==> config.mk <==
export PLATFORM = ihp-sg13g2
export DESIGN_NAME = ysyx_22050854_ifu
export DESIGN_NICKNAME = d
export VERILOG_FILES = /design/src/rtl/ysyx_22050854_pkg.sv /design/src/rtl/ysyx_22050854_inst_sel.sv /design/src/rtl/ysyx_22050854_ifu.sv
export SDC_FILE = /design/constraint.sdc
export NUM_CORES = 1
export LEC_CHECK = 0
export BUFFER_PORTS_ARGS = -buffer_cell sg13g2_buf_4
export CORE_MARGIN = 20
export CORE_UTILIZATION = 33
export CTS_BUF_LIST = sg13g2_buf_2 sg13g2_buf_4 sg13g2_buf_8
export CTS_CLUSTER_SIZE = 5
export DETAILED_ROUTE_END_ITERATION = 16
export GPL_TIMING_DRIVEN = 0
export HOLD_SLACK_MARGIN = 0.05
export SLEW_MARGIN = 20
export SYNTH_ARGS = -nofsm -noshare
export SYNTH_HDL_FRONTEND = slang
export SYNTH_HIERARCHICAL = 1
export SYNTH_SLANG_ARGS = --single-unit
==> constraint.sdc <==
create_clock -name clk -period 1.8 [get_ports clk]
set_clock_uncertainty 0.1 [all_clocks]
set_input_delay 0.09 -clock clk [delete_from_list [all_inputs] [get_ports clk]]
set_output_delay 0.09 -clock clk [all_outputs]
set_load 0.005 [all_outputs]
==> src/rtl/ysyx_22050854_pkg.sv <==
// Shared types and constants for the ysyx_22050854 instruction fetch unit.
package ysyx_22050854_pkg;

    typedef enum logic [2:0] {
        IFU_IDLE  = 3'd0,
        IFU_ADDR  = 3'd1,
        IFU_DATA  = 3'd2,
        IFU_DRAIN = 3'd3,
        IFU_OUT   = 3'd4
    } ifu_state_e;

    localparam logic [31:0] IFU_NOP_INST = 32'h0000_0013;
    localparam logic [1:0]  RESP_OKAY    = 2'b00;

    // Instructions are 4-byte aligned; any low bit set is a fetch fault.
    function automatic logic is_misaligned(input logic [1:0] pc_lsb);
        return pc_lsb != 2'b00;
    endfunction

endpackage

==> src/rtl/ysyx_22050854_inst_sel.sv <==
// Picks the 32-bit instruction out of a 64-bit memory beat using pc[2].
module ysyx_22050854_inst_sel
    import ysyx_22050854_pkg::*;
(
    input  logic [63:0] rdata,
    input  logic        hi_sel,
    output logic [31:0] word
);

    assign word = hi_sel ? rdata[63:32] : rdata[31:0];

endmodule

==> src/rtl/ysyx_22050854_ifu.sv <==
// Instruction fetch unit: one 64-bit read per pc, word select, decoder handshake.
// Handshakes: a transfer happens on a rising edge where valid and ready are both 1.
module ysyx_22050854_ifu
    import ysyx_22050854_pkg::*;
#(
    parameter logic [31:0] NOP_INST = IFU_NOP_INST
) (
    input  logic        clk,
    input  logic        rst,
    input  logic [31:0] pc,
    input  logic        pc_valid,
    output logic        pc_ready,
    input  logic        flush,
    output logic        arvalid,
    output logic [31:0] araddr,
    input  logic        arready,
    input  logic        rvalid,
    input  logic [63:0] rdata,
    input  logic [1:0]  rresp,
    output logic        rready,
    output logic [31:0] inst,
    output logic [31:0] inst_pc,
    output logic        inst_valid,
    input  logic        inst_ready,
    output logic        inst_fault,
    output logic [63:0] fetch_cnt
);

    ifu_state_e  state_q, state_d;
    logic        flush_seen_q, flush_seen_d;
    logic [31:0] araddr_q, araddr_d;
    logic [31:0] inst_q, inst_d;
    logic [31:0] inst_pc_q, inst_pc_d;
    logic        inst_fault_q, inst_fault_d;
    logic [63:0] fetch_cnt_q, fetch_cnt_d;
    logic        arvalid_q, arvalid_d;
    logic        rready_q, rready_d;
    logic        inst_valid_q, inst_valid_d;
    logic        pc_fire;
    logic [31:0] sel_word;

    // inst_pc_q doubles as the latched fetch pc while the read is in flight.
    ysyx_22050854_inst_sel u_inst_sel (
        .rdata  (rdata),
        .hi_sel (inst_pc_q[2]),
        .word   (sel_word)
    );

    assign pc_ready = !flush && ((state_q == IFU_IDLE) ||
                                 ((state_q == IFU_OUT) && inst_ready));
    assign pc_fire  = pc_valid && pc_ready;

    always_comb begin
        state_d      = state_q;
        flush_seen_d = flush_seen_q;
        araddr_d     = araddr_q;
        inst_d       = inst_q;
        inst_pc_d    = inst_pc_q;
        inst_fault_d = inst_fault_q;
        fetch_cnt_d  = fetch_cnt_q;

        case (state_q)
            IFU_IDLE: begin
                state_d = IFU_IDLE;
            end
            IFU_ADDR: begin
                // arvalid must not drop, so a flush here is remembered and the
                // response is drained once the address has been accepted.
                if (flush) begin
                    flush_seen_d = 1'b1;
                end
                if (arready) begin
                    state_d      = (flush_seen_q || flush) ? IFU_DRAIN : IFU_DATA;
                    flush_seen_d = 1'b0;
                end
            end
            IFU_DATA: begin
                if (rvalid) begin
                    if (flush) begin
                        state_d = IFU_IDLE;
                    end else begin
                        state_d      = IFU_OUT;
                        inst_d       = sel_word;
                        inst_fault_d = (rresp != RESP_OKAY);
                    end
                end else if (flush) begin
                    state_d = IFU_DRAIN;
                end
            end
            IFU_DRAIN: begin
                if (rvalid) begin
                    state_d = IFU_IDLE;
                end
            end
            IFU_OUT: begin
                if (flush) begin
                    state_d = IFU_IDLE;
                end else if (inst_ready) begin
                    state_d     = IFU_IDLE;
                    fetch_cnt_d = fetch_cnt_q + 64'd1;
                end
            end
            default: begin
                state_d = IFU_IDLE;
            end
        endcase

        // pc_fire is only possible in IDLE or in a completing OUT cycle.
        if (pc_fire) begin
            inst_pc_d = pc;
            if (is_misaligned(pc[1:0])) begin
                state_d      = IFU_OUT;
                inst_d       = NOP_INST;
                inst_fault_d = 1'b1;
            end else begin
                state_d  = IFU_ADDR;
                araddr_d = {pc[31:3], 3'b000};
            end
        end

        if (state_d != IFU_OUT) begin
            inst_d       = NOP_INST;
            inst_fault_d = 1'b0;
        end

        arvalid_d    = (state_d == IFU_ADDR);
        rready_d     = (state_d == IFU_DATA) || (state_d == IFU_DRAIN);
        inst_valid_d = (state_d == IFU_OUT);
    end

    always_ff @(posedge clk) begin
        if (rst) begin
            state_q      <= IFU_IDLE;
            flush_seen_q <= 1'b0;
            araddr_q     <= 32'd0;
            inst_q       <= NOP_INST;
            inst_pc_q    <= 32'd0;
            inst_fault_q <= 1'b0;
            fetch_cnt_q  <= 64'd0;
            arvalid_q    <= 1'b0;
            rready_q     <= 1'b0;
            inst_valid_q <= 1'b0;
        end else begin
            state_q      <= state_d;
            flush_seen_q <= flush_seen_d;
            araddr_q     <= araddr_d;
            inst_q       <= inst_d;
            inst_pc_q    <= inst_pc_d;
            inst_fault_q <= inst_fault_d;
            fetch_cnt_q  <= fetch_cnt_d;
            arvalid_q    <= arvalid_d;
            rready_q     <= rready_d;
            inst_valid_q <= inst_valid_d;
        end
    end

    assign arvalid    = arvalid_q;
    assign araddr     = araddr_q;
    assign rready     = rready_q;
    assign inst       = inst_q;
    assign inst_pc    = inst_pc_q;
    assign inst_valid = inst_valid_q;
    assign inst_fault = inst_fault_q;
    assign fetch_cnt  = fetch_cnt_q;

endmodule

==> results.json, run 1 <==
{
  "grt_max_degree": 17,
  "yosys.cell_count.top_type": "nand2_1",
  "firstDrtPassIters": 5,
  "worst_ep_arrival_time_ns": 1.79,
  "layout-drive-gt1-share": 0.243,
  "syn_area_sq_um": 15000,
  "nets": 1657,
  "dieArea_sq_um": 64100,
  "clkTransAtPathRegs_ns": 0.03,
  "crit_fanout": 8,
  "maxCapViolations": 0,
  "routed-via-count": 8094,
  "fmax_mhz": 588,
  "crit_path_end_kind": "flip-flop",
  "crit_slowest_cell": "dfrbpq_2",
  "p_leak_nw": 1470,
  "drc": 0,
  "drtIter0Drc": 363,
  "wl_metal3_um": 19000,
  "tns_ns": 0,
  "worstSetupStartpointType": "flip-flop",
  "r2r_slack_ns": 0.10,
  "critPathBufInv": 5,
  "grt_usage": 0.0875,
  "die_y_um": 253,
  "synth.top_cell.area_share": 0.532,
  "p_per_area_nw_per_um2": 370,
  "period_needed_ns": 1.70,
  "viasPerCell": 5.21,
  "ys_seq_area_frac": 0.532,
  "yosysTopAreaCell": "dfrbpq_1",
  "crit_required_ns": 1.89,
  "worstHoldPathType": "in2reg",
  "max_slew.worst_pin.slew_ns": 0.308,
  "core-area_sq_um": 44200,
  "ant_nets": 0,
  "ys_seq_elements": 163,
  "antenna_found_initial": 0,
  "taps": 0,
  "synthTopCellsByArea": "dfrbpq_1 53%, nand2_1 10%, a21oi_1 7.3%",
  "syn_to_final_growth_pct": 57.6,
  "clk_latency_ns": 0.31,
  "cts_sinks": 163,
  "gp_congestion": 0.610,
  "fin_area_sq_um": 23600,
  "synthFlopType": "dfrbpq_1",
  "crit_chain": "nand4_1, buf_4, nor4_2, buf_1, nand3_1, buf_4, buf_8, buf_8, nor4_2, mux2_1",
  "setup_viol": 0,
  "synth_area_per_cell_sq_um": 16.9,
  "period_share": 0.944,
  "rsz0062_at_grt": "yes",
  "grt_pass1_vias": 8513,
  "antenna_cells": 0,
  "portBuffers": 266,
  "critPathMaxStageDelay_ns": 0.20,
  "synthTopCellsByCount": "215 x nand2_1, 163 x dfrbpq_1, 120 x a21oi_1",
  "place_ws_ns": -0.327,
  "vdd.ir_drop.worst_v": 0.0118,
  "synth.distinct_cells": 32,
  "crit_family": "simple AND/OR/NAND/NOR gates",
  "wl_metal2_um": 22800,
  "overflow": 0,
  "cts_tree": "built",
  "dp_hpwl_um": 32800,
  "wire_per_inst_um": 27.4,
  "metal4WireLength_um": 842,
  "h-tree-depth": 5,
  "die_x_um": 253,
  "cts_buffers": 49,
  "start_util": 0.339,
  "grt_pass1_wl_um": 64300,
  "finalWirelength_um": 42600,
  "io-pin-count": 270,
  "finalHoldViolCount": 0,
  "yosys_warnings": 4,
  "path_class": "reg2reg",
  "drv_fanout": 1,
  "fin_ws_ns": 0.100,
  "cts-root-buf": "buf_8",
  "status": "finished, violations left",
  "num_rows": 55,
  "final-max-slew-violation-count": 0,
  "violations": "fanout limit",
  "hold_ws_ns": 0.0754,
  "synth_cells": 886,
  "finalPower_w": 0.00875,
  "placed_area_sq_um": 20400,
  "maxSlewHeadroom": 0.877,
  "ctsLongestPathBuffers": 3
}
-- final cells by class --
cell class,instances,area (sq um)
Clock buffer,49,1160
Multi-Input combinational cell,637,6190
Tie cell,166,1200
Inverter,15,81.6
Timing Repair Buffer,452,6240
Fill cell,2446,20600
Sequential cell,163,8000
Clock inverter,3,16.3
Buffer,68,751
-- layer usage --
| layer | track usage | vias to the layer above | share of wire |
|---|---|---|---|
| Metal1 | - | 4292 | - |
| Metal2 | 0.217 | 3673 | 0.53 |
| Metal3 | 0.139 | 127 | 0.45 |
| Metal4 | 0.00148 | 2 | 0.020 |
| Metal5 | 0 | - | 0.00019 |
-- registers in the layout, summed over array words and instances, names as in the netlist --
name          count
inst             32
arvalid           1
fetch_cnt        64
inst_pc          32
state_q           3
inst_fault        1
araddr           29
flush_seen_q      1
-- cell usage in the layout (no fill, tap or decap), drive strengths merged, types with 3 or more instances in the layout --
master       Yosys  final
and4             7      7
dlygate4sd3      0    106
nand4           25     25
and2            11     11
xor2            15     15
nand2          215    215
nand3b           4      4
nor2b           17     17
or2              4      4
and3             6      6
nor3            16     16
tielo            1      3
dfrbpq         163    163
tiehi            1    163
o21ai           30     30
a21oi          120    120
mux2            48     48
or3             23     23
buf             69    463
nor4            12     12
nand3           21     21
xnor2            7      7
nand2b           3      3
nor2            52     52
inv             15     18
-- logic make-up after synthesis --
logic type | after synthesis | synth area share
AND/OR/NAND/NOR | 416 | 0.240
flip-flops | 163 | 0.532
AO/OA/AOI/OAI | 151 | 0.0916
buffers and inverters | 84 | 0.0559
multiplexers | 48 | 0.0583
XOR/XNOR | 22 | 0.0213
other | 2 | 0.000968
-- report_power, final --
group	internal [W]	switching, W
Sequential	0.00496	0.0000198
Clock	0.00200	0.00114
Combinational	0.000386	0.000246
Total	0.00734	0.00140
-- path summary, 6_finish.rpt --
check / start / depth (start not counted) / to
setup reg to reg: fetch_cnt[4]$_SDFFE_PP0P_ / 10 / fetch_cnt[56]$_SDFFE_PP0P_
hold reg to reg: araddr[31]$_SDFFE_PP0P_ / 2 / araddr[31]$_SDFFE_PP0P_
hold / removal: rst / 4 / fetch_cnt[49]$_SDFFE_PP0P_
setup / recovery: fetch_cnt[4]$_SDFFE_PP0P_ / 10 / fetch_cnt[56]$_SDFFE_PP0P_
-- worst reg2reg max path: stages, from the launching register on --
cell and delay, ns:
dfrbpq_2 0.20, nand4_1 0.13, buf_4 0.12, nor4_2 0.20, buf_1 0.12, nand3_1 0.10, buf_4 0.11, buf_8 0.08
buf_8 0.08, nor4_2 0.16, mux2_1 0.19
-- timing repair --
item                       in CTS  in global routing
hold buffers                  105                  1
pin swaps                       7                  9
setup buffers                  14                 18
setup endpoints to repair      72                 54
hold endpoints to repair      100                  2
resized for setup               9                 22
-- per-stage QoR --
| stage | utilization | std cells |
|---|---|---|
| floorplan | - | 1050 |
| global placement | 0.454 | 1316 |
| detailed placement | 0.462 | 1365 |
| CTS | 0.530 | 1536 |
| global route | 0.535 | 1553 |
| finish | 0.535 | 1553 |
(Power assumes the default switching activity.)
==> run 2, diff against run 1 <==
--- a/config.mk
+++ b/config.mk
@@ -6,6 +6,8 @@
 export NUM_CORES = 1
 export LEC_CHECK = 0
 export BUFFER_PORTS_ARGS = -buffer_cell sg13g2_buf_4
+export CELL_PAD_IN_SITES_DETAIL_PLACEMENT = 1
+export CELL_PAD_IN_SITES_GLOBAL_PLACEMENT = 2
 export CORE_MARGIN = 20
 export CORE_UTILIZATION = 33
 export CTS_BUF_LIST = sg13g2_buf_2 sg13g2_buf_4 sg13g2_buf_8
@@ -13,6 +15,7 @@
 export DETAILED_ROUTE_END_ITERATION = 16
 export GPL_TIMING_DRIVEN = 0
 export HOLD_SLACK_MARGIN = 0.05
+export PLACE_DENSITY_LB_ADDON = 0.1
 export SLEW_MARGIN = 20
 export SYNTH_ARGS = -nofsm -noshare
 export SYNTH_HDL_FRONTEND = slang
==> results.json, run 2 (same netlist as run 1, synthesis figures left out) <==
{
  "top_layer_used": "Metal5",
  "r2r_slack_ns": 0.07,
  "antenna_found_initial": 0,
  "firstDrtPassIters": 4,
  "wire_per_inst_um": 29.0,
  "cts_sinks": 163,
  "path_class": "reg2reg",
  "min_path_cells": 4,
  "fillers": 2948,
  "worstSetupStartpointType": "flip-flop",
  "grt_pass1_wl_um": 67100,
  "portBuffers": 266,
  "core-area_sq_um": 44200,
  "num_rows": 55,
  "metal4WireLength_um": 747,
  "drv_fanout": 1,
  "p_leak_nw": 1330,
  "drc": 0,
  "cts_buffers": 49,
  "drtIter0Drc": 282,
  "routed-via-count": 7893,
  "antenna_cells": 0,
  "grt_max_degree": 17,
  "cts-root-buf": "buf_8",
  "final_cell_mix": "280 x buf_4, 215 x nand2_1, 163 x tiehi, 150 x dfrbpq_1, 119 x a21oi_1",
  "ant_nets": 0,
  "fmax_mhz": 577,
  "finalHoldViolCount": 0,
  "largest_reg_flops": 64,
  "tns_ns": 0,
  "clk_latency_ns": 0.30,
  "ctsLongestPathBuffers": 3,
  "fin_util": 0.536,
  "crit_required_ns": 1.88,
  "start_util": 0.339,
  "crit_fanout": 8,
  "die_x_um": 253,
  "io-pin-count": 270,
  "p_per_area_nw_per_um2": 369,
  "layout-drive-gt1-share": 0.250,
  "r2r_cells": 10,
  "syn_to_final_growth_pct": 57.8,
  "wl_metal3_um": 18400,
  "die_y_um": 253,
  "h-tree-depth": 5,
  "max_slew.worst_pin.slew_ns": 0.322,
  "taps": 0,
  "post-place-cells": 1365,
  "final-max-slew-violation-count": 0,
  "grt_usage": 0.0922,
  "status": "finished, violations left",
  "worstHoldPathType": "in2reg",
  "crit_path_end_kind": "flip-flop",
  "nets": 1655,
  "wl_metal2_um": 25900,
  "vdd.ir_drop.worst_v": 0.0219,
  "setup_viol": 0,
  "maxCapViolations": 0,
  "dp_hpwl_um": 35000,
  "worst_ep_arrival_time_ns": 1.82,
  "period_share": 0.964,
  "maxSlewHeadroom": 0.872,
  "dieArea_sq_um": 64100,
  "cts_tree": "built",
  "gp_congestion": 0.580,
  "overflow": 0,
  "finalNonFillerCells": 1551,
  "layout.cells.most_common": "buf_4",
  "finalWirelength_um": 45100,
  "grt_pass1_vias": 8638,
  "period_needed_ns": 1.73,
  "viasPerCell": 5.09,
  "violations": "fanout limit",
  "clkTransAtPathRegs_ns": 0.03
}
run 2: where the power goes:
part	internal (W)	switching [W]	total (W)
Clock	0.00200	0.00113	0.00312
Sequential	0.00496	0.0000203	0.00498
Combinational	0.000384	0.000245	0.000630
Total	0.00734	0.00139	0.00873
run 2: metal layers:
layer / GRT usage / up-vias
Metal5: 0 / -
Metal4: 0 / 4
Metal3: 0.137 / 57
Metal2: 0.243 / 3547
Metal1: - / 4285
run 2: final cells by class:
cell class                 instances  area, sq um  share of cell area
tie                              166         1200              0.0509
sequential                       163         8010               0.338
buffer                            67          744              0.0314
timing repair buffer             451         6240               0.264
multi-input combinational        637         6230               0.263
clock inverter                     3         16.3            0.000690
inverter                          15         81.6             0.00345
clock buffer                      49         1160              0.0488
run 2: final timing paths:
kind                                                   end                       from
worst max-delay path            fetch_cnt[56]$_SDFFE_PP0P_  fetch_cnt[3]$_SDFFE_PP0P_
worst min-delay path            fetch_cnt[47]$_SDFFE_PP0P_                        rst
worst max register to register  fetch_cnt[56]$_SDFFE_PP0P_  fetch_cnt[3]$_SDFFE_PP0P_
worst min register to register         inst[19]$_SDFF_PP0_        inst[19]$_SDFF_PP0_
run 2: worst max-delay path, stage by stage (launching register included):
cell and delay, ns:
dfrbpq_2 0.19, nand4_1 0.16, buf_2 0.13, nor4_2 0.18
buf_1 0.12, nand3_1 0.07, buf_4 0.11, buf_8 0.08
buf_4 0.11, nor4_2 0.16, mux2_1 0.19
run 2: timing repair:
item	CTS	global route
setup endpoints to repair	54	61
pin swaps	7	9
hold buffers	106	1
setup buffers	12	17
hold endpoints to repair	100	2
gates resized for setup	14	29
run 2: per-stage QoR:
stage                     worst slack [ns]  power [W]  cell area (sq um)  hold WS (ns)
after floorplan                      0.383    0.00521              16200        0.0958
after global placement           -0.000209    0.00546              20100         0.165
after detailed placement            -0.314    0.00549              20400         0.168
after CTS                          0.00433    0.00880              23400        0.0729
after global routing               -0.0849    0.00902              23700         0.123
final                               0.0654    0.00873              23700         0.107
==> run 3, diff against run 2 <==
--- a/config.mk
+++ b/config.mk
@@ -15,7 +15,7 @@
 export DETAILED_ROUTE_END_ITERATION = 16
 export GPL_TIMING_DRIVEN = 0
 export HOLD_SLACK_MARGIN = 0.05
-export PLACE_DENSITY_LB_ADDON = 0.1
+export PLACE_DENSITY = 0.83
 export SLEW_MARGIN = 20
 export SYNTH_ARGS = -nofsm -noshare
 export SYNTH_HDL_FRONTEND = slang
==> constraint.sdc (replaced) <==
create_clock -name clk -period 1.8 [get_ports clk]
set_clock_uncertainty 0.1 [all_clocks]
set_input_delay 0.36 -clock clk [delete_from_list [all_inputs] [get_ports clk]]
set_output_delay 0.36 -clock clk [all_outputs]
set_load 0.005 [all_outputs]
==> results.json, run 3 (same netlist as run 1, synthesis figures left out) <==
{
  "finalPower_w": 0.00859,
  "drv_fanout": 1,
  "firstDrtPassIters": 4,
  "violations": "fanout limit",
  "cts-root-buf": "buf_8",
  "ant_nets": 0,
  "worst_ep_arrival_time_ns": 1.81,
  "crit_fanout": 5,
  "maxSlewHeadroom": 0.869,
  "crit_path_end_kind": "flip-flop",
  "final_cell_mix": "278 x buf_4, 215 x nand2_1, 163 x tiehi, 148 x dfrbpq_1, 120 x a21oi_1",
  "routed-via-count": 7609,
  "antenna_cells": 0,
  "syn_to_final_growth_pct": 46.1,
  "ctsLongestPathBuffers": 3,
  "fmax_mhz": 582,
  "status": "finished, violations left",
  "clkTransAtPathRegs_ns": 0.03,
  "finalWirelength_um": 43700,
  "path_class": "reg2reg",
  "cts_buffers": 49,
  "p_leak_nw": 1410,
  "core-area_sq_um": 44200,
  "dp_hpwl_um": 35500,
  "layout-drive-gt1-share": 0.269,
  "worstHoldPathType": "in2reg",
  "viasPerCell": 5.28,
  "io-pin-count": 270,
  "worstSetupStartpointType": "flip-flop",
  "wire_per_inst_um": 30.4,
  "max_slew.worst_pin.slew_ns": 0.328,
  "cts_sinks": 163,
  "cts_tree": "built",
  "portBuffers": 266,
  "grt_pass1_wl_um": 65000,
  "period_needed_ns": 1.72,
  "num_rows": 55,
  "p_per_area_nw_per_um2": 392,
  "grt_pass1_vias": 8402,
  "h-tree-depth": 5,
  "taps": 0,
  "largest_reg_flops": 64,
  "period_share": 0.955,
  "drc": 0,
  "setup_viol": 0,
  "maxCapViolations": 0,
  "crit_required_ns": 1.89,
  "die_y_um": 253,
  "clk_latency_ns": 0.31,
  "rsz0062_at_grt": "yes",
  "antenna_found_initial": 0,
  "grt_usage": 0.0903,
  "grt_max_degree": 17,
  "die_x_um": 253,
  "gp_congestion": 0.609,
  "holdBufCountCts": 0,
  "finalHoldViolCount": 0,
  "layout.cells.most_common": "buf_4",
  "nets": 1544,
  "overflow": 0,
  "start_util": 0.339,
  "dieArea_sq_um": 64100,
  "vdd.ir_drop.worst_v": 0.0179,
  "tns_ns": 0,
  "drtIter0Drc": 313,
  "final-max-slew-violation-count": 0
}
## run 3: final timing paths
check                                               start                         end  slack [ns]  depth (start not counted)
worst min register to register  flush_seen_q$_SDFFE_PP0P_   flush_seen_q$_SDFFE_PP0P_        0.18                          2
worst min-delay path                               pc[13]     araddr[13]$_SDFFE_PP0P_        0.12                          3
worst max-delay path            fetch_cnt[4]$_SDFFE_PP0P_  fetch_cnt[58]$_SDFFE_PP0P_        0.08                          9
worst max register to register  fetch_cnt[4]$_SDFFE_PP0P_  fetch_cnt[58]$_SDFFE_PP0P_        0.08                          9
## run 3: layout make-up
class,instances,area (sq um)
plain buffers,67,753
clock buffers,49,1160
clock inverters,3,16.3
fillers,3028,22300
inverters,15,81.6
multi-input cells,637,6220
flip-flops and latches,163,8010
tie cells,166,1200
repair buffers,340,4470
## run 3: what timing repair did
| action | 4_1_cts | 5_1_grt |
|---|---|---|
| pin swaps | 8 | 11 |
| resized for setup | 17 | 24 |
| setup buffers | 14 | 11 |
| setup endpoints to repair | 54 | 52 |
## run 3: critical path, stage by stage, from the launching register on
cell and delay, ns:
dfrbpq_2 0.20, nand4_1 0.14, buf_2 0.12, nor4_2 0.19, buf_2 0.13, nand3_1 0.10, buf_8 0.11, buf_2 0.10
nor4_1 0.21, mux2_1 0.20
## run 3: layer usage
metal   vias up  track usage  routed length, um
Metal3       53        0.142              19100
Metal1     4066            -                  -
Metal5        -            0                  0
Metal2     3490        0.226              24100
Metal4        0      0.00297                551
## run 3: report_power, final
group | switching (W) | total (W) | internal [W]
logic | 0.000222 | 0.000471 | 0.000249
registers | 0.0000188 | 0.00498 | 0.00496
clock network | 0.00114 | 0.00314 | 0.00200
total | 0.00138 | 0.00859 | 0.00721
## run 3: stage by stage
step / instances / utilization / setup WS [ns] / instance area (sq um) / hold WS (ns)
floorplan: 1050 / - / 0.232 / 16200 / 0.163
CTS: 1431 / 0.492 / 0.0167 / 21800 / 0.0980
finish: 1440 / 0.496 / 0.0815 / 21900 / 0.124
global route: 1440 / 0.496 / -0.00142 / 21900 / 0.0932
global placement: 1316 / 0.454 / -0.0809 / 20100 / 0.174
detailed placement: 1365 / 0.462 / -0.368 / 20400 / 0.177
